Note: the PDK is modified. The flow below ran on ASAP7 with modified .lib files, in which the cells' delays, pin capacitances and power were randomly rescaled. The results are therefore not those of the original ASAP7. The other PDK files (.lef, .gds, wire RC) are unchanged.

[src/rtl/ad80305_spi_pkg.sv]
// Purpose: shared types and constants for the AD80305 SPI command arbiter.
// Latency: n/a (types, constants and one pure helper function only).
// Backpressure: n/a.
//
// Contents: FSM state encoding, the latched command record, driver mode and
// status codes, and a saturating 8-bit increment used by the error counter.
package ad80305_spi_pkg;

    typedef enum logic [2:0] {
        ST_IDLE  = 3'd0,
        ST_ISSUE = 3'd1,
        ST_BUSY  = 3'd2,
        ST_DONE  = 3'd3,
        ST_GAP   = 3'd4
    } state_t;

    // One single-register access as handed to the driver.
    typedef struct packed {
        logic       wr;
        logic [1:0] chip;
        logic [9:0] addr;
        logic [7:0] data;
    } cmd_t;

    localparam logic [2:0] MOD_SINGLE  = 3'b000;
    localparam logic [7:0] RESULT_OK   = 8'd1;
    localparam logic [7:0] RESULT_BUSY = 8'd0;

    // Idle command register contents: chip code 3 selects no device.
    localparam cmd_t CMD_RESET = '{wr: 1'b0, chip: 2'b11, addr: 10'd0, data: 8'd0};

    function automatic logic [7:0] sat_inc8(input logic [7:0] v);
        return (v == 8'hFF) ? v : v + 8'd1;
    endfunction

endpackage

[src/rtl/ad80305_spi_arbiter_rr_arb2.sv]
// Purpose: two-way round-robin grant for the SPI command arbiter.
// Latency: grant is combinational from req; pointer moves one cycle after accept.
// Backpressure: none of its own; the caller gates grants into ready.
//
// Ports:
//   i_fpga_clk_125p / i_fpga_rst_125p : clock, async active-low reset
//   req[1:0]  : requester valids          accept : a granted request was taken
//   gnt[1:0]  : one-hot (or zero) grant
module rr_arb2
    import ad80305_spi_pkg::*;
(
    input  logic       i_fpga_clk_125p,
    input  logic       i_fpga_rst_125p,
    input  logic [1:0] req,
    input  logic       accept,
    output logic [1:0] gnt
);

    // Port id of the most recent accepted grant. Resetting to 1 lets port 0
    // win the very first tie.
    logic last_q;

    always_comb begin
        gnt = 2'b00;
        if (req[0] && (!req[1] || last_q)) begin
            gnt[0] = 1'b1;
        end else if (req[1]) begin
            gnt[1] = 1'b1;
        end
    end

    always_ff @(posedge i_fpga_clk_125p or negedge i_fpga_rst_125p) begin
        if (!i_fpga_rst_125p) begin
            last_q <= 1'b1;
        end else if (accept) begin
            last_q <= gnt[1];
        end
    end

endmodule

[src/rtl/ad80305_spi_arbiter.sv]
// Purpose: schedules single-register commands from two requesters onto the shared AD80305 SPI driver.
// Latency: enable rises 1 cycle after accept; response pulses 1 cycle after driver idle or timeout.
// Backpressure: ready only in IDLE for the granted port; requesters hold valid and fields until ready.
//
// Ports:
//   i_fpga_clk_125p, i_fpga_rst_125p        : clock, async active-low reset
//   i_reqN_valid/o_reqN_ready, i_reqN_wr/chip/addr/data : command ports 0 (config seq) and 1 (host)
//   o_rsp0_valid, o_rsp1_valid, o_rsp_rdata, o_rsp_err   : one-cycle completion per port
//   o_spi_rd_en/wr_en/mod_sel/chip_sel/addr/data         : driver command (enables are edge-detected)
//   i_spi_rw_result, i_spi_rw_data                       : driver status (1 idle, 0 busy) and read data
//   o_busy, o_err_cnt                                    : activity flag, saturating timeout count
module ad80305_spi_arbiter
    import ad80305_spi_pkg::*;
#(
    parameter int START_TO = 32,
    parameter int BUSY_TO  = 8191,
    parameter int GAP      = 4      // must be >= 3 so the driver's 2-flop edge detector sees low
)(
    input  logic        i_fpga_clk_125p,
    input  logic        i_fpga_rst_125p,

    input  logic        i_req0_valid,
    output logic        o_req0_ready,
    input  logic        i_req0_wr,
    input  logic [1:0]  i_req0_chip,
    input  logic [9:0]  i_req0_addr,
    input  logic [7:0]  i_req0_data,

    input  logic        i_req1_valid,
    output logic        o_req1_ready,
    input  logic        i_req1_wr,
    input  logic [1:0]  i_req1_chip,
    input  logic [9:0]  i_req1_addr,
    input  logic [7:0]  i_req1_data,

    output logic        o_rsp0_valid,
    output logic        o_rsp1_valid,
    output logic [7:0]  o_rsp_rdata,
    output logic        o_rsp_err,

    output logic        o_spi_rd_en,
    output logic        o_spi_wr_en,
    output logic [2:0]  o_spi_mod_sel,
    output logic [1:0]  o_spi_chip_sel,
    output logic [9:0]  o_spi_addr,
    output logic [7:0]  o_spi_data,
    input  logic [7:0]  i_spi_rw_result,
    input  logic [7:0]  i_spi_rw_data,

    output logic        o_busy,
    output logic [7:0]  o_err_cnt
);

    // One shared timer serves ISSUE, BUSY and GAP; BUSY_TO is the largest limit.
    localparam int TW = $clog2(BUSY_TO + 1);
    localparam logic [TW-1:0] START_LAST = TW'(START_TO - 1);
    localparam logic [TW-1:0] BUSY_LAST  = TW'(BUSY_TO - 1);
    localparam logic [TW-1:0] GAP_LAST   = TW'(GAP - 1);
    localparam logic [TW-1:0] TIMER_ONE  = TW'(1);

    state_t        state_q, nxt_state;
    logic [TW-1:0] timer_q, nxt_timer;
    cmd_t          cmd_q, nxt_cmd;
    logic          port_q, nxt_port;
    logic          rd_en_q, nxt_rd_en;
    logic          wr_en_q, nxt_wr_en;
    logic          rsp0_q, nxt_rsp0;
    logic          rsp1_q, nxt_rsp1;
    logic [7:0]    rdata_q, nxt_rdata;
    logic          err_q, nxt_err;
    logic [7:0]    err_cnt_q, nxt_err_cnt;
    logic          finish, fin_err;

    cmd_t          req0_cmd, req1_cmd, sel_cmd;
    logic [1:0]    arb_gnt;
    logic          idle;
    logic          accept;

    assign req0_cmd = '{wr: i_req0_wr, chip: i_req0_chip, addr: i_req0_addr, data: i_req0_data};
    assign req1_cmd = '{wr: i_req1_wr, chip: i_req1_chip, addr: i_req1_addr, data: i_req1_data};

    assign idle         = (state_q == ST_IDLE);
    assign o_req0_ready = idle & arb_gnt[0];
    assign o_req1_ready = idle & arb_gnt[1];
    assign accept       = o_req0_ready | o_req1_ready;
    assign sel_cmd      = arb_gnt[1] ? req1_cmd : req0_cmd;

    rr_arb2 u_arb (
        .i_fpga_clk_125p (i_fpga_clk_125p),
        .i_fpga_rst_125p (i_fpga_rst_125p),
        .req             ({i_req1_valid, i_req0_valid}),
        .accept          (accept),
        .gnt             (arb_gnt)
    );

    always_comb begin
        nxt_state   = state_q;
        nxt_timer   = timer_q;
        nxt_cmd     = cmd_q;
        nxt_port    = port_q;
        nxt_rd_en   = 1'b0;
        nxt_wr_en   = 1'b0;
        nxt_rsp0    = 1'b0;
        nxt_rsp1    = 1'b0;
        nxt_rdata   = 8'h00;
        nxt_err     = 1'b0;
        nxt_err_cnt = err_cnt_q;
        finish      = 1'b0;
        fin_err     = 1'b0;

        case (state_q)
            ST_IDLE: begin
                if (accept) begin
                    nxt_cmd   = sel_cmd;
                    nxt_port  = arb_gnt[1];
                    nxt_wr_en = sel_cmd.wr;
                    nxt_rd_en = !sel_cmd.wr;
                    nxt_timer = '0;
                    nxt_state = ST_ISSUE;
                end
            end
            ST_ISSUE: begin
                if (i_spi_rw_result == RESULT_BUSY) begin
                    // Driver has taken the edge; drop the enable so the next
                    // command can produce a fresh rising edge.
                    nxt_timer = '0;
                    nxt_state = ST_BUSY;
                end else if (timer_q == START_LAST) begin
                    finish  = 1'b1;
                    fin_err = 1'b1;
                end else begin
                    nxt_timer = timer_q + TIMER_ONE;
                    nxt_wr_en = cmd_q.wr;
                    nxt_rd_en = !cmd_q.wr;
                end
            end
            ST_BUSY: begin
                if (i_spi_rw_result == RESULT_OK) begin
                    finish = 1'b1;
                end else if (timer_q == BUSY_LAST) begin
                    finish  = 1'b1;
                    fin_err = 1'b1;
                end else begin
                    nxt_timer = timer_q + TIMER_ONE;
                end
            end
            ST_DONE: begin
                nxt_timer = '0;
                nxt_state = ST_GAP;
            end
            ST_GAP: begin
                if (timer_q == GAP_LAST) begin
                    nxt_state = ST_IDLE;
                end else begin
                    nxt_timer = timer_q + TIMER_ONE;
                end
            end
            default: begin
                nxt_state = ST_IDLE;
            end
        endcase

        // Response fields are registered on entry to DONE so they are valid
        // for exactly the DONE cycle.
        if (finish) begin
            nxt_state = ST_DONE;
            nxt_rsp0  = !port_q;
            nxt_rsp1  = port_q;
            nxt_err   = fin_err;
            nxt_rdata = (!fin_err && !cmd_q.wr) ? i_spi_rw_data : 8'h00;
            if (fin_err) begin
                nxt_err_cnt = sat_inc8(err_cnt_q);
            end
        end
    end

    always_ff @(posedge i_fpga_clk_125p or negedge i_fpga_rst_125p) begin
        if (!i_fpga_rst_125p) begin
            state_q   <= ST_IDLE;
            timer_q   <= '0;
            cmd_q     <= CMD_RESET;
            port_q    <= 1'b0;
            rd_en_q   <= 1'b0;
            wr_en_q   <= 1'b0;
            rsp0_q    <= 1'b0;
            rsp1_q    <= 1'b0;
            rdata_q   <= 8'h00;
            err_q     <= 1'b0;
            err_cnt_q <= 8'h00;
        end else begin
            state_q   <= nxt_state;
            timer_q   <= nxt_timer;
            cmd_q     <= nxt_cmd;
            port_q    <= nxt_port;
            rd_en_q   <= nxt_rd_en;
            wr_en_q   <= nxt_wr_en;
            rsp0_q    <= nxt_rsp0;
            rsp1_q    <= nxt_rsp1;
            rdata_q   <= nxt_rdata;
            err_q     <= nxt_err;
            err_cnt_q <= nxt_err_cnt;
        end
    end

    // Command fields come straight from cmd_q, which only loads in IDLE, so
    // they hold steady for the whole driver frame.
    assign o_spi_chip_sel = cmd_q.chip;
    assign o_spi_addr     = cmd_q.addr;
    assign o_spi_data     = cmd_q.data;
    assign o_spi_mod_sel  = MOD_SINGLE;
    assign o_spi_rd_en    = rd_en_q;
    assign o_spi_wr_en    = wr_en_q;
    assign o_rsp0_valid   = rsp0_q;
    assign o_rsp1_valid   = rsp1_q;
    assign o_rsp_rdata    = rdata_q;
    assign o_rsp_err      = err_q;
    assign o_busy         = !idle;
    assign o_err_cnt      = err_cnt_q;

endmodule

[config.mk]
export PLATFORM = asap7
export DESIGN_NAME = ad80305_spi_arbiter
export DESIGN_NICKNAME = d
export VERILOG_FILES = /design/src/rtl/ad80305_spi_pkg.sv /design/src/rtl/ad80305_spi_arbiter_rr_arb2.sv /design/src/rtl/ad80305_spi_arbiter.sv
export SDC_FILE = /design/constraint.sdc
export NUM_CORES = 1
export LEC_CHECK = 0
export ABC_AREA = 1
export BC_NLDM_LIB_FILES = /design/modified/asap7sc7p5t_AO_RVT_FF_nldm_211120.lib /design/modified/asap7sc7p5t_INVBUF_RVT_FF_nldm_220122.lib /design/modified/asap7sc7p5t_OA_RVT_FF_nldm_211120.lib /design/modified/asap7sc7p5t_SIMPLE_RVT_FF_nldm_211120.lib /design/modified/asap7sc7p5t_SEQ_RVT_FF_nldm_220123.lib
export BUFFER_PORTS_ARGS = -buffer_cell BUFx2_ASAP7_75t_R
export CORE_MARGIN = 1.5
export CORE_UTILIZATION = 55
export CORNER = BC
export DETAILED_ROUTE_END_ITERATION = 6
export PLACE_DENSITY = 0.83
export RECOVER_POWER = 25
export SLEW_MARGIN = 20
export SYNTH_ARGS = -nofsm -noshare
export SYNTH_HDL_FRONTEND = slang
export SYNTH_SLANG_ARGS = --single-unit
export TNS_END_PERCENT = 20
[constraint.sdc]
# times in ps, capacitances in fF
create_clock -name i_fpga_clk_125p -period 190 [get_ports i_fpga_clk_125p]
set_input_delay 38 -clock i_fpga_clk_125p [delete_from_list [all_inputs] [get_ports i_fpga_clk_125p]]
set_output_delay 38 -clock i_fpga_clk_125p [all_outputs]
set_load 2 [all_outputs]
[asap7_excerpts/config.mk]
# Some lines of asap7/config.mk
# The design's config.mk overrides what is set with ?=.
export DONT_USE_CELLS          = *x1p*_ASAP7* *xp*_ASAP7*
export DONT_USE_CELLS          += SDF* ICG*
export IO_PLACER_H             ?= M4
export IO_PLACER_V             ?= M5
export PLACE_DENSITY ?= 0.60
export MIN_ROUTING_LAYER       ?= M2
export MIN_CLK_ROUTING_LAYER   ?= M4
export MAX_ROUTING_LAYER       ?= M7
[asap7_excerpts/tech.lef]
# Some lines of asap7/lef/asap7_tech_1x_201209.lef
LAYER M1
  TYPE ROUTING ;
  DIRECTION VERTICAL ;
  PITCH 0.036 ;
  WIDTH 0.018 ;
END M1
LAYER M2
  TYPE ROUTING ;
  DIRECTION HORIZONTAL ;
  WIDTH 0.018 ;
  PITCH 0.045 0.036 ;
END M2
LAYER M3
  TYPE ROUTING ;
  DIRECTION VERTICAL ;
  PITCH 0.036 ;
  WIDTH 0.018 ;
END M3
LAYER M4
  TYPE ROUTING ;
  DIRECTION HORIZONTAL ;
  PITCH 0.048 ;
  WIDTH 0.024 ;
END M4
LAYER M5
  TYPE ROUTING ;
  DIRECTION VERTICAL ;
  PITCH 0.048 ;
  WIDTH 0.024 ;
END M5
LAYER M6
  TYPE ROUTING ;
  DIRECTION HORIZONTAL ;
  PITCH 0.064 ;
  WIDTH 0.032 ;
END M6
LAYER M7
  TYPE ROUTING ;
  DIRECTION VERTICAL ;
  PITCH 0.064 ;
  WIDTH 0.032 ;
  TYPE ROUTING ;
  DIRECTION VERTICAL ;
END M7
# Some lines of asap7/lef/asap7sc7p5t_28_R_1x_220121a.lef
SITE asap7sc7p5t
  CLASS CORE ;
  SIZE 0.054 BY 0.270 ;
END asap7sc7p5t
[asap7_excerpts/setRC.tcl]
# Some lines of asap7/setRC.tcl
# Resistance in kohm and capacitance in fF, per um of wire. Final timing uses extracted values instead.
set_layer_rc -layer M2 -resistance 4.62311E-02 -capacitance 1.84542E-01
set_layer_rc -layer M3 -resistance 3.63251E-02 -capacitance 1.53955E-01
set_layer_rc -layer M4 -resistance 2.03083E-02 -capacitance 1.89434E-01
set_layer_rc -layer M5 -resistance 1.93005E-02 -capacitance 1.71593E-01
set_layer_rc -layer M6 -resistance 1.18619E-02 -capacitance 1.76146E-01
set_layer_rc -layer M7 -resistance 1.25311E-02 -capacitance 1.47030E-01
set_wire_rc -signal -resistance 3.23151E-02 -capacitance 1.73323E-01
set_wire_rc -clock -resistance 5.13971E-02 -capacitance 1.44549E-01
[asap7_excerpts/modified/cells.lib]
/* Modified .lib (not the original ASAP7 values) */
/* Excerpt of the modified library that the flow read. Cells: for some kinds of gate, the type with
   the most total area after synthesis (run 1). It also covers part of the worst setup path after
   synthesis (run 1). Some of that path's arcs have their delay table, with only the index points
   near the path's slews and loads. Further tables are examples, with their first few index points
   only. All files have the units and conditions of the first. Everything else is left out. */
/* /design/modified/asap7sc7p5t_AO_RVT_FF_nldm_211120.lib (modified) */
library (asap7sc7p5t_AO_RVT_FF_nldm_211120) {
  delay_model : table_lookup;
  capacitive_load_unit (1,ff);
  leakage_power_unit : "1pW";
  time_unit : "1ps";
  voltage_unit : "1V";
  nom_voltage : 0.77;
  lu_table_template (delay_template_7x7_x1) {
    variable_1 : input_net_transition;
    variable_2 : total_output_net_capacitance;
  }
  power_lut_template (power_template_7x7_x1) {
    variable_1 : input_transition_time;
    variable_2 : total_output_net_capacitance;
  }
  cell (AOI21x1_ASAP7_75t_R) {
    area : 0.11664;
    leakage_power () {
      value : 97.759;
    }
    pin (Y) {
      direction : output;
      function : "(!A1 * !B) + (!A2 * !B)";
      timing () {
        related_pin : "A1";
        timing_sense : negative_unate;
        timing_type : combinational;
        cell_fall (delay_template_7x7_x1) {
          index_1 ("10, 20, 40");
          index_2 ("0.36, 0.72, 1.44");
          values ( \
            "5.96087, 6.7674, 8.13882", \
            "7.42944, 8.44394, 10.2759", \
            "9.22451, 10.5576, 12.9671" \
          );
        }
      }
      internal_power () {
        related_pin : "B";
        when : "(!A1 * !A2)";
        rise_power (power_template_7x7_x1) {
          index_1 ("5, 10, 20");
          index_2 ("0.36, 0.72, 1.44");
          values ( \
            "0.607376, 0.616318, 0.625612", \
            "0.597155, 0.602116, 0.610867", \
            "0.605093, 0.606867, 0.610052" \
          );
        }
      }
    }
    pin (A1) {
      direction : input;
      capacitance : 1.153;
      rise_capacitance : 1.13765;
      fall_capacitance : 1.153;
    }
    pin (A2) {
      direction : input;
      capacitance : 1.01349;
      rise_capacitance : 1.01262;
      fall_capacitance : 1.01349;
    }
    pin (B) {
      direction : input;
      capacitance : 1.15471;
      rise_capacitance : 1.15471;
      fall_capacitance : 1.15239;
    }
  }
}
/* /design/modified/asap7sc7p5t_INVBUF_RVT_FF_nldm_220122.lib (modified) */
library (asap7sc7p5t_INVBUF_RVT_FF_nldm_211120) {
  lu_table_template (delay_template_7x7_x1) {
    variable_1 : input_net_transition;
    variable_2 : total_output_net_capacitance;
  }
  cell (BUFx2_ASAP7_75t_R) {
    area : 0.0729;
    leakage_power () {
      value : 79.1505;
    }
    pin (Y) {
      direction : output;
      function : "A";
    }
    pin (A) {
      direction : input;
      capacitance : 0.582812;
      rise_capacitance : 0.582812;
      fall_capacitance : 0.582473;
    }
  }
  cell (BUFx6f_ASAP7_75t_R) {
    area : 0.1458;
    pin (Y) {
      direction : output;
      function : "A";
      timing () {
        related_pin : "A";
        timing_sense : positive_unate;
        timing_type : combinational;
        cell_fall (delay_template_7x7_x1) {
          index_1 ("10, 20, 40");
          index_2 ("5.76, 11.52, 23.04");
          values ( \
            "17.0819, 20.2293, 25.7607", \
            "20.6166, 23.7063, 29.2346", \
            "25.7526, 28.9856, 34.6332" \
          );
        }
      }
    }
    pin (A) {
      direction : input;
      capacitance : 1.34649;
      rise_capacitance : 1.34649;
      fall_capacitance : 1.34292;
    }
  }
  cell (INVx1_ASAP7_75t_R) {
    area : 0.04374;
    leakage_power () {
      value : 29.6807;
    }
    pin (Y) {
      direction : output;
      function : "!A";
      timing () {
        related_pin : "A";
        timing_sense : negative_unate;
        timing_type : combinational;
        cell_rise (delay_template_7x7_x1) {
          index_1 ("5, 10");
          index_2 ("0.72, 1.44");
          values ( \
            "3.29476, 4.54755", \
            "4.23236, 5.61434" \
          );
        }
      }
    }
    pin (A) {
      direction : input;
      capacitance : 0.772599;
      rise_capacitance : 0.772556;
      fall_capacitance : 0.772599;
    }
  }
}
/* /design/modified/asap7sc7p5t_OA_RVT_FF_nldm_211120.lib (modified) */
library (asap7sc7p5t_OA_RVT_FF_nldm_211120) {
  lu_table_template (delay_template_7x7_x1) {
    variable_1 : input_net_transition;
    variable_2 : total_output_net_capacitance;
  }
  cell (OA21x2_ASAP7_75t_R) {
    area : 0.10206;
    leakage_power () {
      value : 100.634;
    }
    pin (Y) {
      direction : output;
      function : "(A1 * B) + (A2 * B)";
    }
    pin (A1) {
      direction : input;
      capacitance : 0.711111;
      rise_capacitance : 0.701638;
      fall_capacitance : 0.711111;
    }
    pin (A2) {
      direction : input;
      capacitance : 0.745763;
      rise_capacitance : 0.745763;
      fall_capacitance : 0.745684;
    }
    pin (B) {
      direction : input;
      capacitance : 0.731769;
      rise_capacitance : 0.731769;
      fall_capacitance : 0.72364;
    }
  }
  cell (OAI21x1_ASAP7_75t_R) {
    area : 0.11664;
    pin (Y) {
      direction : output;
      function : "(!A1 * !A2) + (!B)";
      timing () {
        related_pin : "A1";
        timing_sense : negative_unate;
        timing_type : combinational;
        cell_rise (delay_template_7x7_x1) {
          index_1 ("5, 10");
          index_2 ("2.88, 5.76");
          values ( \
            "13.5119, 21.0055", \
            "15.0284, 22.4914" \
          );
        }
      }
    }
    pin (A1) {
      direction : input;
      capacitance : 1.42509;
      rise_capacitance : 1.42509;
      fall_capacitance : 1.40866;
    }
    pin (A2) {
      direction : input;
      capacitance : 1.24076;
      rise_capacitance : 1.23925;
      fall_capacitance : 1.24076;
    }
    pin (B) {
      direction : input;
      capacitance : 1.58572;
      rise_capacitance : 1.58501;
      fall_capacitance : 1.58572;
    }
  }
}
/* /design/modified/asap7sc7p5t_SIMPLE_RVT_FF_nldm_211120.lib (modified) */
library (asap7sc7p5t_SIMPLE_RVT_FF_nldm_250407) {
  lu_table_template (delay_template_7x7) {
    variable_1 : input_net_transition;
    variable_2 : total_output_net_capacitance;
  }
  power_lut_template (power_template_7x7) {
    variable_1 : input_transition_time;
    variable_2 : total_output_net_capacitance;
  }
  cell (AND3x1_ASAP7_75t_R) {
    area : 0.08748;
    cell_leakage_power : 81.8925;
    leakage_power () {
      value : 81.8925;
    }
    pin (Y) {
      direction : output;
      function : "(A * B * C)";
      timing () {
        related_pin : "A";
        timing_sense : positive_unate;
        timing_type : combinational;
        cell_rise (delay_template_7x7) {
          index_1 ("5, 10, 20");
          index_2 ("0.72, 1.44");
          values ( \
            "13.7896, 16.0307", \
            "14.8889, 17.1176", \
            "17.0681, 19.3085" \
          );
        }
      }
    }
    pin (A) {
      direction : input;
      capacitance : 0.829719;
      rise_capacitance : 0.828576;
      fall_capacitance : 0.829719;
    }
    pin (B) {
      direction : input;
      capacitance : 0.777808;
      rise_capacitance : 0.777808;
      fall_capacitance : 0.763621;
    }
    pin (C) {
      direction : input;
      capacitance : 0.81968;
      rise_capacitance : 0.81968;
      fall_capacitance : 0.804517;
    }
  }
  cell (NAND2x1_ASAP7_75t_R) {
    area : 0.08748;
    cell_leakage_power : 85.4367;
    leakage_power () {
      value : 85.4367;
    }
    pin (Y) {
      direction : output;
      function : "(!A) + (!B)";
      timing () {
        related_pin : "B";
        timing_sense : negative_unate;
        timing_type : combinational;
        cell_rise (delay_template_7x7) {
          index_1 ("10, 20, 40");
          index_2 ("0.72, 1.44, 2.88");
          values ( \
            "6.63329, 8.42893, 11.8067", \
            "8.53927, 10.914, 14.6751", \
            "11.3302, 14.4415, 19.3791" \
          );
        }
      }
    }
    pin (A) {
      direction : input;
      capacitance : 1.34872;
      rise_capacitance : 1.34872;
      fall_capacitance : 1.30664;
    }
    pin (B) {
      direction : input;
      capacitance : 1.35069;
      rise_capacitance : 1.34868;
      fall_capacitance : 1.35069;
    }
  }
  cell (NOR2x1_ASAP7_75t_R) {
    area : 0.08748;
    cell_leakage_power : 50.0015;
    leakage_power () {
      value : 50.0015;
    }
    pin (Y) {
      direction : output;
      function : "(!A * !B)";
      internal_power () {
        related_pin : "B";
        rise_power (power_template_7x7) {
          index_1 ("5, 10");
          index_2 ("0.72, 1.44");
          values ( \
            "0.745955, 0.763194", \
            "0.726788, 0.741084" \
          );
        }
      }
    }
    pin (A) {
      direction : input;
      capacitance : 1.19838;
      rise_capacitance : 1.15803;
      fall_capacitance : 1.19838;
    }
    pin (B) {
      direction : input;
      capacitance : 1.21461;
      rise_capacitance : 1.21461;
      fall_capacitance : 1.21245;
    }
  }
  cell (NOR2x2_ASAP7_75t_R) {
    area : 0.1458;
    pin (Y) {
      direction : output;
      function : "(!A * !B)";
      timing () {
        related_pin : "B";
        timing_sense : negative_unate;
        timing_type : combinational;
        cell_fall (delay_template_7x7) {
          index_1 ("20, 40");
          index_2 ("5.76, 11.52, 23.04");
          values ( \
            "14.4871, 20.8647, 33.3062", \
            "18.5223, 26.4257, 39.2068" \
          );
        }
      }
    }
    pin (A) {
      direction : input;
      capacitance : 2.31914;
      rise_capacitance : 2.24266;
      fall_capacitance : 2.31914;
    }
    pin (B) {
      direction : input;
      capacitance : 2.44924;
      rise_capacitance : 2.44924;
      fall_capacitance : 2.4446;
    }
  }
  cell (OR2x2_ASAP7_75t_R) {
    area : 0.08748;
    cell_leakage_power : 111.071;
    leakage_power () {
      value : 111.071;
    }
    pin (Y) {
      direction : output;
      function : "(A) + (B)";
    }
    pin (A) {
      direction : input;
      capacitance : 0.746355;
      rise_capacitance : 0.729964;
      fall_capacitance : 0.746355;
    }
    pin (B) {
      direction : input;
      capacitance : 0.743655;
      rise_capacitance : 0.743655;
      fall_capacitance : 0.742912;
    }
  }
  cell (OR2x6_ASAP7_75t_R) {
    area : 0.17496;
    pin (Y) {
      direction : output;
      function : "(A) + (B)";
      timing () {
        related_pin : "A";
        timing_sense : positive_unate;
        timing_type : combinational;
        cell_fall (delay_template_7x7) {
          index_1 ("5, 10, 20");
          index_2 ("2.88, 5.76, 11.52");
          values ( \
            "11.3912, 12.6652, 14.7337", \
            "12.3427, 13.6136, 15.683", \
            "14.3133, 15.5752, 17.638" \
          );
        }
      }
    }
    pin (A) {
      direction : input;
      capacitance : 1.44685;
      rise_capacitance : 1.44685;
      fall_capacitance : 1.44566;
    }
    pin (B) {
      direction : input;
      capacitance : 1.44067;
      rise_capacitance : 1.40838;
      fall_capacitance : 1.44067;
    }
  }
  cell (TIEHIx1_ASAP7_75t_R) {
    area : 0.04374;
    cell_leakage_power : 0.657283;
    leakage_power () {
      value : 0.657283;
    }
    pin (H) {
      direction : output;
      function : "1";
    }
  }
  cell (XNOR2x2_ASAP7_75t_R) {
    area : 0.16038;
    cell_leakage_power : 189.869;
    leakage_power () {
      value : 189.869;
    }
    pin (Y) {
      direction : output;
      function : "(A * B) + (!A * !B)";
      timing () {
        related_pin : "A";
        timing_sense : non_unate;
        timing_type : combinational;
        cell_rise (delay_template_7x7) {
          index_1 ("5, 10");
          index_2 ("1.44, 2.88");
          values ( \
            "18.8691, 20.9325", \
            "19.9205, 21.9888" \
          );
        }
      }
    }
    pin (A) {
      direction : input;
      capacitance : 1.20129;
      rise_capacitance : 1.19417;
      fall_capacitance : 1.20129;
    }
    pin (B) {
      direction : input;
      capacitance : 1.12592;
      rise_capacitance : 1.12592;
      fall_capacitance : 1.01922;
    }
  }
}
/* /design/modified/asap7sc7p5t_SEQ_RVT_FF_nldm_220123.lib (modified) */
library (asap7sc7p5t_SEQ_RVT_FF_nldm_220123) {
  lu_table_template (delay_template_7x7) {
    variable_1 : input_net_transition;
    variable_2 : total_output_net_capacitance;
  }
  power_lut_template (passive_power_template_7x1) {
    variable_1 : input_transition_time;
  }
  cell (DFFASRHQNx1_ASAP7_75t_R) {
    area : 0.37908;
    leakage_power () {
      value : 156.35;
    }
    pin (QN) {
      direction : output;
      function : "IQN";
      timing () {
        related_pin : "CLK";
        timing_sense : non_unate;
        timing_type : rising_edge;
        cell_fall (delay_template_7x7) {
          index_1 ("5, 10");
          index_2 ("0.72, 1.44");
          values ( \
            "25.2005, 27.9041", \
            "26.2577, 28.9648" \
          );
        }
      }
    }
    pin (CLK) {
      direction : input;
      capacitance : 0.477994;
      rise_capacitance : 0.477994;
      fall_capacitance : 0.47781;
      internal_power () {
        when : "(!D * !RESETN * !SETN * !QN)";
        rise_power (passive_power_template_7x1) {
          index_1 ("5, 10, 20");
          values ( \
            "0.444885, 0.438448, 0.432213" \
          );
        }
      }
    }
    pin (D) {
      direction : input;
      capacitance : 0.592258;
      rise_capacitance : 0.592258;
      fall_capacitance : 0.589485;
    }
    pin (RESETN) {
      direction : input;
      capacitance : 0.762764;
      rise_capacitance : 0.762764;
      fall_capacitance : 0.760288;
    }
    pin (SETN) {
      direction : input;
      capacitance : 1.10624;
      rise_capacitance : 1.104;
      fall_capacitance : 1.10624;
    }
    ff (IQN,IQNN) {
      clear : "!SETN";
      clocked_on : "CLK";
      next_state : "!D";
      preset : "!RESETN";
    }
  }
}
# results with the modified .lib
After elaboration in Yosys (flattened, before gate mapping)
Cells that the tools add are included.
- flip-flop bits (word level): 60
- output and inout port bits: 47
- input bits: 62
- word-level logic and storage cells: 91
- reduce and logical (&&, ||, !) cells: 16
- bitwise gates (word level): 4
- equal/unequal tests: 18
- mux-type cells: 36
- add/subtract/negate cells: 2
- operators with widths (kind ; count):
    13-bit two-way mux ; 6
    13-bit one-hot mux with 5 select lines ; 1
    21-bit two-way mux ; 1
    1-bit two-way mux ; 17
    8-bit two-way mux ; 2
    3-bit one-hot mux with 5 select lines ; 1
    13-bit by 1-bit adder with 13-bit output (second input constant) ; 1
    13-bit equality test (second input constant) ; 1
    13-bit by 2-bit equality test with 1-bit output (second input constant) ; 1
    13-bit by 5-bit equality test with 1-bit output (second input constant) ; 1
    3-bit two-way mux ; 4
    3-bit inequality test (second input constant) ; 3
    8-bit by 1-bit adder with 8-bit output (second input constant) ; 1
    8-bit by 1-bit equality test with 1-bit output (second input constant) ; 1
    8-bit equality test (second input constant) ; 1
    8-bit logical NOT ; 1
    2-bit inequality test (second input constant) ; 4
    1-bit one-hot mux with 2 select lines ; 4
    3-bit by 2-bit equality test with 1-bit output (second input constant) ; 2
    1-bit logical NOT ; 6
    6-bit AND reduction ; 1
    5-bit nonzero test ; 1
    4-bit AND reduction ; 1
    3-bit by 1-bit equality test with 1-bit output (second input constant) ; 1
    other kinds (11) ; 13

Logic depth before layout (Yosys ltp)
Gate-level depths: netlist (run 1).
- word-level depth: 9
- gate-level depth with buffers: 12

Hierarchy
A second synthesis (run 1) with hierarchy kept.
- cells, all modules: 463
- area total of the unflattened synthesis: 58.582 um2
- by module, submodules not included (module ; cells an instance ; times used ; area an instance (um2)):
    ad80305_spi_arbiter ; 454 ; 1 ; 57.576
    rr_arb2 ; 9 ; 1 ; 1.006

Worst setup path before layout (run 1)
OpenSTA, ideal clock, no wires.
- path type: reg-to-reg
- start point: register timer_q[7]
- end point: register state_q[0]
- data required time: 180.0 ps
- arrival time: 167.0 ps
- setup slack: 13.0 ps
- clock period less this slack: 177.0 ps
- library setup time: 10.0 ps
- stages on the path, launching flop included: 10
- cells stage by stage: DFFASRHQNx1 > BUFx6f > OR4x2 > OR2x6 > OAI21x1 > NOR2x2 > BUFx6f > NAND2x1 > AOI21x1 > INVx1
- longest elaborated chain between the ends: 6
- elaborated cells on any way between the ends: 14
- ends and longest elaborated chain (element ; line ; RTL):
    start: declaration ; ad80305_spi_arbiter.sv:62 ; logic [TW-1:0] timer_q, nxt_timer;
    start signal: assignment ; ad80305_spi_arbiter.sv:192 ; timer_q <= nxt_timer;
    13-bit equality test / 13-bit by 5-bit equality test with 1-bit output (equally long branches) ; ad80305_spi_arbiter.sv:140, ad80305_spi_arbiter.sv:128 ;
    1-bit two-way mux, on equally long branches ; ad80305_spi_arbiter.sv:140, ad80305_spi_arbiter.sv:128 ;
    1-bit two-way mux, on equally long branches ; ad80305_spi_arbiter.sv:138, ad80305_spi_arbiter.sv:123 ;
    1-bit one-hot mux with 2 select lines ; ad80305_spi_arbiter.sv:111 ; case (state_q)
    3-bit inequality test (no source line), or another cell as far along ; -- ;
    4-bit AND reduction (no source line) ; -- ;
    end signal: assignment ; ad80305_spi_arbiter.sv:191 ; state_q <= nxt_state;
    end: declaration ; ad80305_spi_arbiter.sv:61 ; state_t state_q, nxt_state;
Several ways; a longest one is shown, not always the timed one.
A chain may end at the register's enable or synchronous reset.

Worst setup path after layout (run 1)
- start point: register state_q[0]
- end point: output o_req1_ready
- longest elaborated chain between the ends: 2
- ends and longest elaborated chain (element ; line ; RTL):
    3-bit logical NOT ; ad80305_spi_arbiter.sv:82 ; assign idle = (state_q == ST_IDLE);
    1-bit bitwise AND ; ad80305_spi_arbiter.sv:84 ; assign o_req1_ready = idle & arb_gnt[1];
    end: declaration ; ad80305_spi_arbiter.sv:30 ; output logic o_req1_ready,
Every way passes these cells.

Use of the excerpt's cells after synthesis (run 1)
- instances and area (cell type ; count ; area of all instances (um2)):
    DFFASRHQNx1 ; 60 ; 22.745
    NOR2x1 ; 47 ; 4.112
    AOI21x1 ; 33 ; 3.849
    INVx1 ; 77 ; 3.368
    NAND2x1 ; 28 ; 2.449
    OA21x2 ; 23 ; 2.347
    BUFx2 ; 30 ; 2.187
    OR2x2 ; 19 ; 1.662
    BUFx6f ; 10 ; 1.458
    XNOR2x2 ; 5 ; 0.802
    AND3x1 ; 9 ; 0.787
    NOR2x2 ; 5 ; 0.729
    OAI21x1 ; 5 ; 0.583
    OR2x6 ; 1 ; 0.175
    TIEHIx1 ; 1 ; 0.044
    other types (18) ; 99 ; 9.798
    total ; 452 ; 57.095

Worst setup path after synthesis (run 1), arc by arc
OpenSTA, ideal clock, no wires.
- path type: reg-to-reg
- launch clock arrival: 0.0 ps
- arcs (cell type ; pins ; edge in and out ; input slew (ps) ; fanout ; output load (fF) ; cell delay (ps)):
    DFFASRHQNx1 ; CLK to QN ; rise to fall ; 0.0 ; 1 ; 1.34 ; 26.5
    BUFx6f ; A to Y ; fall to fall ; 12.7 ; 6 ; 6.12 ; 18.2
    OR4x2 ; C to Y ; fall to fall ; 9.9 ; 6 ; 5.86 ; 25.6
    OR2x6 ; A to Y ; fall to fall ; 14.8 ; 3 ; 3.35 ; 13.5
    OAI21x1 ; A1 to Y ; fall to rise ; 5.4 ; 3 ; 4.04 ; 16.6
    NOR2x2 ; B to Y ; rise to fall ; 29.5 ; 8 ; 9.47 ; 21.0
    BUFx6f ; A to Y ; fall to fall ; 27.3 ; 10 ; 11.85 ; 25.8
    NAND2x1 ; B to Y ; fall to rise ; 16.0 ; 1 ; 1.14 ; 9.0
    AOI21x1 ; A1 to Y ; rise to fall ; 10.7 ; 1 ; 0.77 ; 7.0
    INVx1 ; A to Y ; fall to rise ; 8.9 ; 1 ; 0.59 ; 3.8
- arrival time: 167.0 ps
- data required time: 180.0 ps
- setup slack: 13.0 ps

# results with the modified .lib
==> results of run 1 <==
[sequential cells by signal, indices dropped and copies added, names as in the netlist, 2 cells and up]
name            cells
timer_q            13
o_spi_chip_sel      2
o_spi_addr         10
o_rsp_rdata         8
state_q             3
o_spi_data          8
o_err_cnt           8
[path summary, 6_finish.rpt]
kind | start | to | slack [ps] | cells after the start
setup / recovery | state_q[0] | o_req1_ready | 4 | 5
hold / removal | i_fpga_rst_125p | o_spi_addr[9] | 4 | 1
setup reg to reg | state_q[0] | timer_q[6] | 6 | 9
hold reg to reg | port_q | o_rsp1_valid | 26 | 1
max in group asynchronous | i_fpga_rst_125p | o_err_cnt[4] | 105 | 2
min in group i_fpga_clk_125p | i_spi_rw_data[5] | o_rsp_rdata[5] | 12 | 3
[stage by stage]
| stage | setup WS (ps) | cell area (um^2) | cells | TNS [ps] |
|---|---|---|---|---|
| final | 3.59 | 71.1 | 709 | 0 |
| after global placement | 6.92 | 67.7 | 670 | 0 |
| after floorplan | 13.0 | 59.8 | 513 | 0 |
| after CTS | 0.334 | 70.0 | 698 | 0 |
| after detailed placement | 1.81 | 67.7 | 670 | 0 |
| after global routing | -2.78 | 71.1 | 709 | -4.55 |
[logic make-up after synthesis]
| family | count (synthesis) |
|---|---|
| AO/OA/AOI/OAI | 118 |
| other | 2 |
| buffers and inverters | 125 |
| AND/OR/NAND/NOR | 137 |
| XOR/XNOR | 10 |
| flip-flops | 60 |
[per-layer routing]
metal | vias to the layer above | GRT usage
M4 | 63 | 0.0226
M6 | 0 | 0
M7 | - | 0
M2 | 2249 | 0.191
M1 | 1687 | -
M5 | 0 | 0.0297
M3 | 297 | 0.161
[cell type report]
cell class | count | area [um^2] | area share
repair buffers | 152 | 12.1 | 0.170
tie cells | 63 | 2.76 | 0.0388
flip-flops and latches | 60 | 22.7 | 0.320
clock inverters | 4 | 0.277 | 0.00390
well taps | 74 | 2.16 | 0.0304
multi-input cells | 266 | 26.7 | 0.375
inverters | 79 | 3.48 | 0.0490
clock buffers | 11 | 0.904 | 0.0127
[repair_timing]
action	in CTS	in global routing
pin swaps	1	8
setup buffers	5	10
cloned	0	1
endpoints found under the hold margin	8	0
hold buffers	8	0
endpoints found under the setup margin	2	14
gates resized for setup	3	5
[cells in the final DEF, fill, tap and decap left out, types with 5 or more instances in the layout]
cell type	Yosys	final
AND3x1_ASAP7_75t_R	9	9
OR2x2_ASAP7_75t_R	19	19
OR3x1_ASAP7_75t_R	7	6
AO21x1_ASAP7_75t_R	41	41
NAND2x1_ASAP7_75t_R	28	28
BUFx6f_ASAP7_75t_R	10	8
BUFx3_ASAP7_75t_R	4	31
BUFx2_ASAP7_75t_R	30	123
OA21x2_ASAP7_75t_R	23	23
NOR2x2_ASAP7_75t_R	5	6
XOR2x2_ASAP7_75t_R	5	5
OAI21x1_ASAP7_75t_R	5	5
OR4x1_ASAP7_75t_R	7	7
INVx1_ASAP7_75t_R	77	77
AOI21x1_ASAP7_75t_R	33	34
AND2x2_ASAP7_75t_R	7	6
NOR2x1_ASAP7_75t_R	47	46
AO21x2_ASAP7_75t_R	15	15
XNOR2x2_ASAP7_75t_R	5	5
TIEHIx1_ASAP7_75t_R	1	60
DFFASRHQNx1_ASAP7_75t_R	60	60
[worst max-delay path, cell delays in order (launching register included)]
cell	delay [ps]
DFFASRHQNx1_ASAP7_75t_R	34
NAND2x1_ASAP7_75t_R	14
OR2x2_ASAP7_75t_R	14
INVx2_ASAP7_75t_R	6
AND2x4_ASAP7_75t_R	13
BUFx6f_ASAP7_75t_R	14
[where the power goes]
group	switching, uW	internal (uW)
Sequential	90.5	705
Combinational	576	752
Clock	172	125
Total	839	1580
[cells in the mapped netlist (all sizes together), types with 2 or more instances]
| cell | instances | area, um^2 |
|---|---|---|
| DFFASRHQN | 60 | 22.7 |
| XNOR2 | 5 | 0.802 |
| OR3 | 8 | 0.714 |
| OR5 | 2 | 0.233 |
| AND2 | 8 | 0.758 |
| OR4 | 8 | 0.831 |
| OAI21 | 5 | 0.583 |
| OR2 | 20 | 1.84 |
| AOI21 | 33 | 3.85 |
| BUF | 46 | 4.37 |
| INV | 79 | 3.48 |
| AND3 | 9 | 0.787 |
| XOR2 | 5 | 0.802 |
| OA21 | 23 | 2.35 |
| AO21 | 56 | 5.12 |
| NOR2 | 52 | 4.84 |
| NAND2 | 29 | 2.60 |
==> results.md, run 1 <==
| Metric | Value |
|---|---|
| Flip-flop and latch count after synthesis | 60 |
| Final design utilization | 0.701 |
| Detailed-routed wire length on M3 | 572 um |
| All-Layer GR Usage | 0.0824 |
| Count of maximum capacitance violations | 0 |
| Wire length of the first global-routing pass | 1940 um |
| Total of endpoints with negative setup slack in the final report | 0 |
| Adder-cell share of the synthesized area | 0 |
| Xor/xnor cell area share of the yosys netlist | 0.0281 |
| Antenna cell count | 0 |
| Average cell area after synthesis | 0.126 um^2 |
| RePlAce Congestion | 0.503 |
| CORE AREA | 101 um^2 |
| Wire length on M2 | 429 um |
| Achievable Freq | 5360 MHz |
| Die area | 174 um^2 |
| Share of the clock period used by the worst path after layout | 0.981 |
| Chip width | 13.2 um |
| Static leakage power | 0.0381 uW |
| DP HPWL | 919 um |
| Top layer reached by signal wires | M5 |
| Initial core utilization | 0.563 |
| Basic-gate share of the synthesized area counting and, or, nand and nor cells | 0.223 |
| Hold WS | 4.46 ps |
| Type of the worst setup path | flip-flop to output port |
| CP startpoint kind | flip-flop |
| Vias per inst | 6.06 |
| Wire length after detailed routing | 1190 um |
| Number of global-route vias before repair | 4069 |
| Detailed-route via count | 4296 |
| Final global-route overflow total | 0 |
| Final critical delay including setup and external delays | 186 ps |
| CP Data Required Time | 152 ps |
| Maximum fanout along the worst path | 4 |
| Total power divided by cell area | 34100 nW/um^2 |
| Worst clock skew | 5.44 ps |
| Transition time at the pin with the least slew margin | 99.9 ps |
| Final Hold Vio Count | 0 |
| TritonCTS clock tree | built |
| Relative slew slack | 0.688 |
| Fraction of final layout cells with drive strength greater than 1 | 0.403 |
| Area growth from synthesis to layout | 24.5% |
| Number of placement rows | 37 |
| CTS max path bufs | 2 |
| Crit path arrival time | 148 ps |
| Detailed-routed wire length on M4 | 132 um |
| Average wire length per cell after detail routing | 1.67 um |
| Cell count after synthesis | 452 |
| Filler cell count in the final layout | 552 |
| Async S/R FF share, synth | 1.00 |
| Number of warnings printed during yosys synthesis | 1 |
| Clock latency at the later pin of the worst-skew pair | 52 ps |
| Top-Level Pins | 109 |
| Crit end category | output port |
| First DRT Iteration DRCs | 83 |
| Clock input transition at the sequential cells of the worst setup and hold paths | 26 ps |
| Port bufs | 105 |
| Share of the synthesized area in compound gates (AO/OA/AOI/OAI) | 0.211 |
| Worst supply voltage drop on vdd | 16.7 mV |
| Library cell used as clock root buffer | BUFx2_ASAP7_75t_R |
| # clock sinks | 60 |
| Sequential element share of the synthesized area | 0.398 |
| Fin. max-slew vios | 0 |
| # nets final | 693 |
| Residual DRC count | 0 |
| Status | completed |
| Largest net degree at the start of global routing | 26 |
| Die H | 13.2 um |
| CTS buffer count | 9 |
| Number of unique standard cell types used by synthesis | 33 |
| H-tree depth | 3 |
| Setup repair after global routing missed its margin | true |
| Main combinational cell family by area after synthesis | simple AND/OR/NAND/NOR gates |
| Ys flop type | DFFASRHQNx1_ASAP7_75t_R |
| Synthesized area | 57.1 um^2 |
| Design Power | 2420 uW |
| Remaining number of nets flagged by the antenna check after routing | 0 |
| Class of the most critical hold timing path | input pin to asynchronous set/reset pin |
| First-pass detailed-route iteration total | 4 |
(Power assumes the default switching activity.)
==> run 2: changes to the inputs <==
--- a/config.mk
+++ b/config.mk
@@ -6,6 +6,7 @@
 export NUM_CORES = 1
 export LEC_CHECK = 0
 export ABC_AREA = 1
+export ABC_CLOCK_PERIOD_IN_PS = 209
 export BC_NLDM_LIB_FILES = /design/modified/asap7sc7p5t_AO_RVT_FF_nldm_211120.lib /design/modified/asap7sc7p5t_INVBUF_RVT_FF_nldm_220122.lib /design/modified/asap7sc7p5t_OA_RVT_FF_nldm_211120.lib /design/modified/asap7sc7p5t_SIMPLE_RVT_FF_nldm_211120.lib /design/modified/asap7sc7p5t_SEQ_RVT_FF_nldm_220123.lib
 export BUFFER_PORTS_ARGS = -buffer_cell BUFx2_ASAP7_75t_R
 export CORE_MARGIN = 1.5
==> constraint.sdc (replaced) <==
# times in ps, capacitances in fF
create_clock -name i_fpga_clk_125p -period 209 [get_ports i_fpga_clk_125p]
set_input_delay 41.8 -clock i_fpga_clk_125p [delete_from_list [all_inputs] [get_ports i_fpga_clk_125p]]
set_output_delay 41.8 -clock i_fpga_clk_125p [all_outputs]
set_load 2 [all_outputs]
# results with the modified .lib
==> run 2 against run 1 <==
Net effect: non-clock buffer count is 19 lower; power fell by 13%; final area shrank 3.4%; setup slack improved by 5.1 ps; largest cell class unchanged; highest routed layer unchanged; critical path depth unchanged; global-route usage decreased by 0.30 points.
==> results.md, run 2 (synthesis gave the netlist of run 1 again) <==
| Metric | Value |
|---|---|
| Final Hold Vio Count | 0 |
| DP HPWL | 913 um |
| Static leakage power | 0.0351 uW |
| Commonest cells after routing, fill and taps aside | BUFx2_ASAP7_75t_R (124), INVx1_ASAP7_75t_R (77), DFFASRHQNx1_ASAP7_75t_R (60), TIEHIx1_ASAP7_75t_R (60), NOR2x1_ASAP7_75t_R (46) |
| Total power divided by cell area | 30600 nW/um^2 |
| Library cell used as clock root buffer | BUFx2_ASAP7_75t_R |
| # clock sinks | 60 |
| Final global-route overflow total | 0 |
| Cell breakdown of the critical path | NAND2x1 > OR2x2 > INVx2 > AND2x2 > BUFx2 |
| Relative slew slack | 0.686 |
| Number of global-route vias before repair | 3895 |
| CTS max path bufs | 2 |
| All-Layer GR Usage | 0.0794 |
| Residual DRC count | 0 |
| Type of the worst setup path | flip-flop to output port |
| First DRT Iteration DRCs | 53 |
| Final design utilization | 0.677 |
| TritonCTS clock tree | built |
| Average wire length per cell after detail routing | 1.67 um |
| CP startpoint kind | flip-flop |
| CP Data Required Time | 167 ps |
| Top-Level Pins | 109 |
| Status | completed |
| Kind of cell adding the most delay to the critical path | simple AND/OR/NAND/NOR gates |
| Total of endpoints with negative setup slack in the final report | 0 |
| Number of flip-flops in the largest register | 13 |
| Die area | 174 um^2 |
| Area growth from synthesis to layout | 20.2% |
| Largest net degree at the start of global routing | 27 |
| Setup repair after global routing missed its margin | false |
| Die H | 13.2 um |
| Maximum fanout along the worst path | 4 |
| Wire length after detailed routing | 1150 um |
| CTS buffer count | 9 |
| Cell area after layout | 68.6 um^2 |
| Port bufs | 105 |
| Final critical delay including setup and external delays | 200 ps |
| Achievable Freq | 4990 MHz |
| Detailed-route via count | 4291 |
| Remaining number of nets flagged by the antenna check after routing | 0 |
| Placed Cells | 663 |
| Final standard cell count with taps included and fillers excluded | 687 |
| Leading cell type in the layout, fill and taps excluded | BUFx2_ASAP7_75t_R |
| Total negative slack for setup checks | 0 ps |
| Final worst setup slack | 8.68 ps |
| Fraction of final layout cells with drive strength greater than 1 | 0.382 |
| Initial core utilization | 0.563 |
| RePlAce Congestion | 0.523 |
| Crit end category | output port |
| Fin. max-slew vios | 0 |
| Antenna cell count | 0 |
| Share of the clock period used by the worst path after layout | 0.958 |
| H-tree depth | 3 |
| Largest stage delay on the critical path | 38 ps |
| First-pass detailed-route iteration total | 2 |
| Clock latency at the later pin of the worst-skew pair | 51 ps |
| Chip width | 13.2 um |
| # nets final | 673 |
| Post-detailed-placement cell area | 66.7 um^2 |
| Transition time at the pin with the least slew margin | 100 ps |
| Wire length of the first global-routing pass | 1850 um |
| Worst path buffer plus inverter count | 2 |
| Register containing the most flip-flops in the final layout | timer_q |
| Crit path arrival time | 159 ps |
| Worst supply voltage drop on vdd | 13.7 mV |
| Class of the most critical hold timing path | input pin to asynchronous set/reset pin |
| Worst clock skew | 3.67 ps |
| Clock input transition at the sequential cells of the worst setup and hold paths | 25 ps |
| Vias per inst | 6.25 |
| Count of maximum capacitance violations | 0 |
| Critical path's slowest cell | DFFASRHQNx1_ASAP7_75t_R |
| CORE AREA | 101 um^2 |
| Number of placement rows | 37 |
| DP Worst Slack | 10.5 ps |
[run 2: per-stage QoR]
step / hold WS (ps) / power (uW)
floorplan: 24.0 / 1740
global placement: 29.4 / 1830
global route: 9.63 / 2170
CTS: 1.02 / 2090
finish: 9.31 / 2100
detailed placement: 30.1 / 1850
[run 2: path summary, 6_finish.rpt]
| check | slack [ps] | end | cells after the start | start |
|---|---|---|---|---|
| max in group asynchronous | 126 | o_err_cnt[7] | 2 | i_fpga_rst_125p |
| setup / recovery | 9 | o_req1_ready | 5 | state_q[1] |
| min in group i_fpga_clk_125p | 16 | o_rsp_rdata[4] | 3 | i_spi_rw_data[4] |
| hold reg to reg | 27 | o_rsp1_valid | 1 | port_q |
| setup reg to reg | 17 | state_q[1] | 8 | state_q[1] |
| hold / removal | 9 | o_spi_addr[9] | 1 | i_fpga_rst_125p |
[run 2: where the power goes]
part / switching (uW) / total [uW] / internal [uW] / leakage [uW]
Sequential: 88.1 / 729 / 641 / 0.00531
Clock: 148 / 250 / 101 / 0.000599
Combinational: 500 / 1120 / 622 / 0.0292
Total: 736 / 2100 / 1360 / 0.0351
[run 2: layout make-up]
cell class | instances | area (um^2)
timing repair buffer | 133 | 10.0
fill | 537 | 32.8
clock buffer | 10 | 0.831
tap | 74 | 2.16
sequential | 60 | 22.7
inverter | 79 | 3.48
multi-input combinational | 265 | 26.5
tie | 63 | 2.76
clock inverter | 3 | 0.190
[run 2: timing repair]
action                                 in CTS  in global routing
hold buffers                                0                  8
setup endpoints to repair                   0                  1
resized for setup                           0                  1
setup buffers                               0                  3
endpoints found under the hold margin       0                  8
[run 2: layer usage]
metal  share of wire  up-vias  wire [um]  track usage
M7                 0        -          0            0
M6                 0        0          0            0
M5             0.055        0         63       0.0334
M4              0.11       70        121       0.0240
M3              0.47      307        534        0.150
M2              0.37     2271        427        0.184
M1                 -     1643          -            -
==> run 3: changes to the inputs <==
--- a/config.mk
+++ b/config.mk
@@ -15,6 +15,7 @@
 export DETAILED_ROUTE_END_ITERATION = 6
 export PLACE_DENSITY = 0.83
 export RECOVER_POWER = 25
+export SETUP_SLACK_MARGIN = 20.0
 export SLEW_MARGIN = 20
 export SYNTH_ARGS = -nofsm -noshare
 export SYNTH_HDL_FRONTEND = slang
# results with the modified .lib
==> run 3 against run 2 <==
Net effect: sequential power down 0.5%; setup slack better by 8.5 ps; global-route usage up 0.14 points; sequential share of layout area down 0.73 points; clock-buffer cell count unchanged; final area up 2.3%; first-iteration DRC count up 1.9%.
==> results.md, run 3 (synthesis gave the netlist of run 1 again) <==
| Metric | Value |
|---|---|
| Crit end category | output port |
| Crit path arrival time | 150 ps |
| Initial core utilization | 0.563 |
| Antenna cell count | 0 |
| Clock latency at the later pin of the worst-skew pair | 51 ps |
| First DRT Iteration DRCs | 54 |
| Worst reg2reg path endpoint | o_err_cnt[3] |
| Status | completed |
| Die area | 174 um^2 |
| Type of the worst setup path | flip-flop to output port |
| Number of placement rows | 37 |
| Die H | 13.2 um |
| Final Hold Vio Count | 0 |
| Top-Level Pins | 109 |
| Setup repair after global routing missed its margin | true |
| CORE AREA | 101 um^2 |
| CTS max path bufs | 2 |
| Maximum fanout along the worst path | 4 |
| Achievable Freq | 5210 MHz |
| Startpoint of the most critical register-to-register path | state_q[1] |
| DP HPWL | 913 um |
| Commonest cells after routing, fill and taps aside | BUFx2_ASAP7_75t_R (122), INVx1_ASAP7_75t_R (77), DFFASRHQNx1_ASAP7_75t_R (60), TIEHIx1_ASAP7_75t_R (60), NOR2x1_ASAP7_75t_R (46) |
| Port bufs | 105 |
| H-tree depth | 3 |
| Worst clock skew | 3.40 ps |
| Average wire length per cell after detail routing | 1.69 um |
| Count of maximum capacitance violations | 0 |
| Worst reg-to-reg path cell count | 11 |
| Sw Pwr | 752 uW |
| # clock sinks | 60 |
| Vias per inst | 6.23 |
| Chip width | 13.2 um |
| Largest net degree at the start of global routing | 27 |
| CP startpoint | u_arb.last_q |
| Total power divided by cell area | 30900 nW/um^2 |
| TritonCTS clock tree | built |
| Seq pwr share | 0.334 |
| Final global-route overflow total | 0 |
| Final critical delay including setup and external delays | 192 ps |
| Internal power | 1410 uW |
| Fin. max-slew vios | 0 |
| Relative slew slack | 0.689 |
| Transition time at the pin with the least slew margin | 99.6 ps |
| # nets final | 685 |
| First-pass detailed-route iteration total | 3 |
| Residual DRC count | 0 |
| Wire length of the first global-routing pass | 1890 um |
| RePlAce Congestion | 0.523 |
| Register-to-register setup slack | 21 ps |
| Total negative slack for setup checks | 0 ps |
| Number of global-route vias before repair | 3949 |
| CP startpoint kind | flip-flop |
| Leading cell type in the layout, fill and taps excluded | BUFx2_ASAP7_75t_R |
| Number of flip-flops in the largest register | 13 |
| Fraction of final layout cells with drive strength greater than 1 | 0.394 |
| Total of endpoints with negative setup slack in the final report | 0 |
| Area growth from synthesis to layout | 22.9% |
| Fraction of power consumed by combinational cells | 0.550 |
| Class of the most critical hold timing path | input pin to asynchronous set/reset pin |
| CTS buffer count | 9 |
| Static leakage power | 0.0371 uW |
| All-Layer GR Usage | 0.0808 |
| Clock input transition at the sequential cells of the worst setup and hold paths | 24 ps |
| Register containing the most flip-flops in the final layout | timer_q |
| Remaining number of nets flagged by the antenna check after routing | 0 |
| Library cell used as clock root buffer | BUFx2_ASAP7_75t_R |
| Detailed-route via count | 4357 |
| Sw Ratio | 0.347 |
| Share of the clock period used by the worst path after layout | 0.918 |
| CP Data Required Time | 167 ps |
| Design Power | 2170 uW |
| Wire length after detailed routing | 1180 um |
| Worst supply voltage drop on vdd | 15.0 mV |
| Fraction of power consumed by the clock network | 0.116 |
[run 3: stage by stage]
stage	hold slack [ps]	setup WS, ps	instances	cell area [um^2]	util
after floorplan	24.0	32.0	513	59.8	-
after global placement	29.4	14.0	663	66.7	0.658
after detailed placement	30.1	10.5	663	66.7	0.658
after CTS	1.02	14.5	684	68.7	0.677
after global routing	9.63	9.99	699	70.2	0.692
final	10.1	17.2	699	70.2	0.692
[run 3: repair_timing]
item,CTS,global route
setup buffers,8,7
resized for setup,2,5
endpoints found under the setup margin,2,20
pin swaps,3,5
hold buffers,0,8
hold endpoints to repair,0,8
[run 3: cell type report]
type | count | area, um^2
tap | 74 | 2.16
clock inverter | 3 | 0.190
tie | 63 | 2.76
sequential | 60 | 22.7
inverter | 79 | 3.48
timing repair buffer | 145 | 11.5
fill | 520 | 31.2
clock buffer | 10 | 0.831
multi-input combinational | 265 | 26.5
[run 3: power by group through the flow]
stage | sequential [uW] | combinational, uW | clock [uW]
after floorplan | 738 | 999 | 0
after global placement | 743 | 1090 | 0
after detailed placement | 744 | 1110 | 0
after CTS | 725 | 1140 | 252
after global routing | 731 | 1240 | 265
final | 725 | 1190 | 251
[run 3: metal layers]
metal	track usage	wire length, um
M2	0.185	434
M3	0.153	554
M4	0.0255	131
M5	0.0334	62
M6	0	0
M7	0	0
[run 3: how the worst max path moves through the flow]
stage	endpoint	slack, ps	cells past startpoint
after global routing	o_req1_ready	10	5
final	o_req1_ready	17	5
after floorplan	state_q[0]	32	9
after detailed placement	cmd_q[20]	10	9
after CTS	o_req1_ready	14	5
after global placement	cmd_q[20]	14	9
[run 3: critical path: stages, from the launching register on]
cell and delay (ps):
DFFASRHQNx1_ASAP7_75t_R 29, INVx1_ASAP7_75t_R 6, OA21x2_ASAP7_75t_R 24, NOR2x2_ASAP7_75t_R 10, AND2x4_ASAP7_75t_R 14, BUFx3_ASAP7_75t_R 15
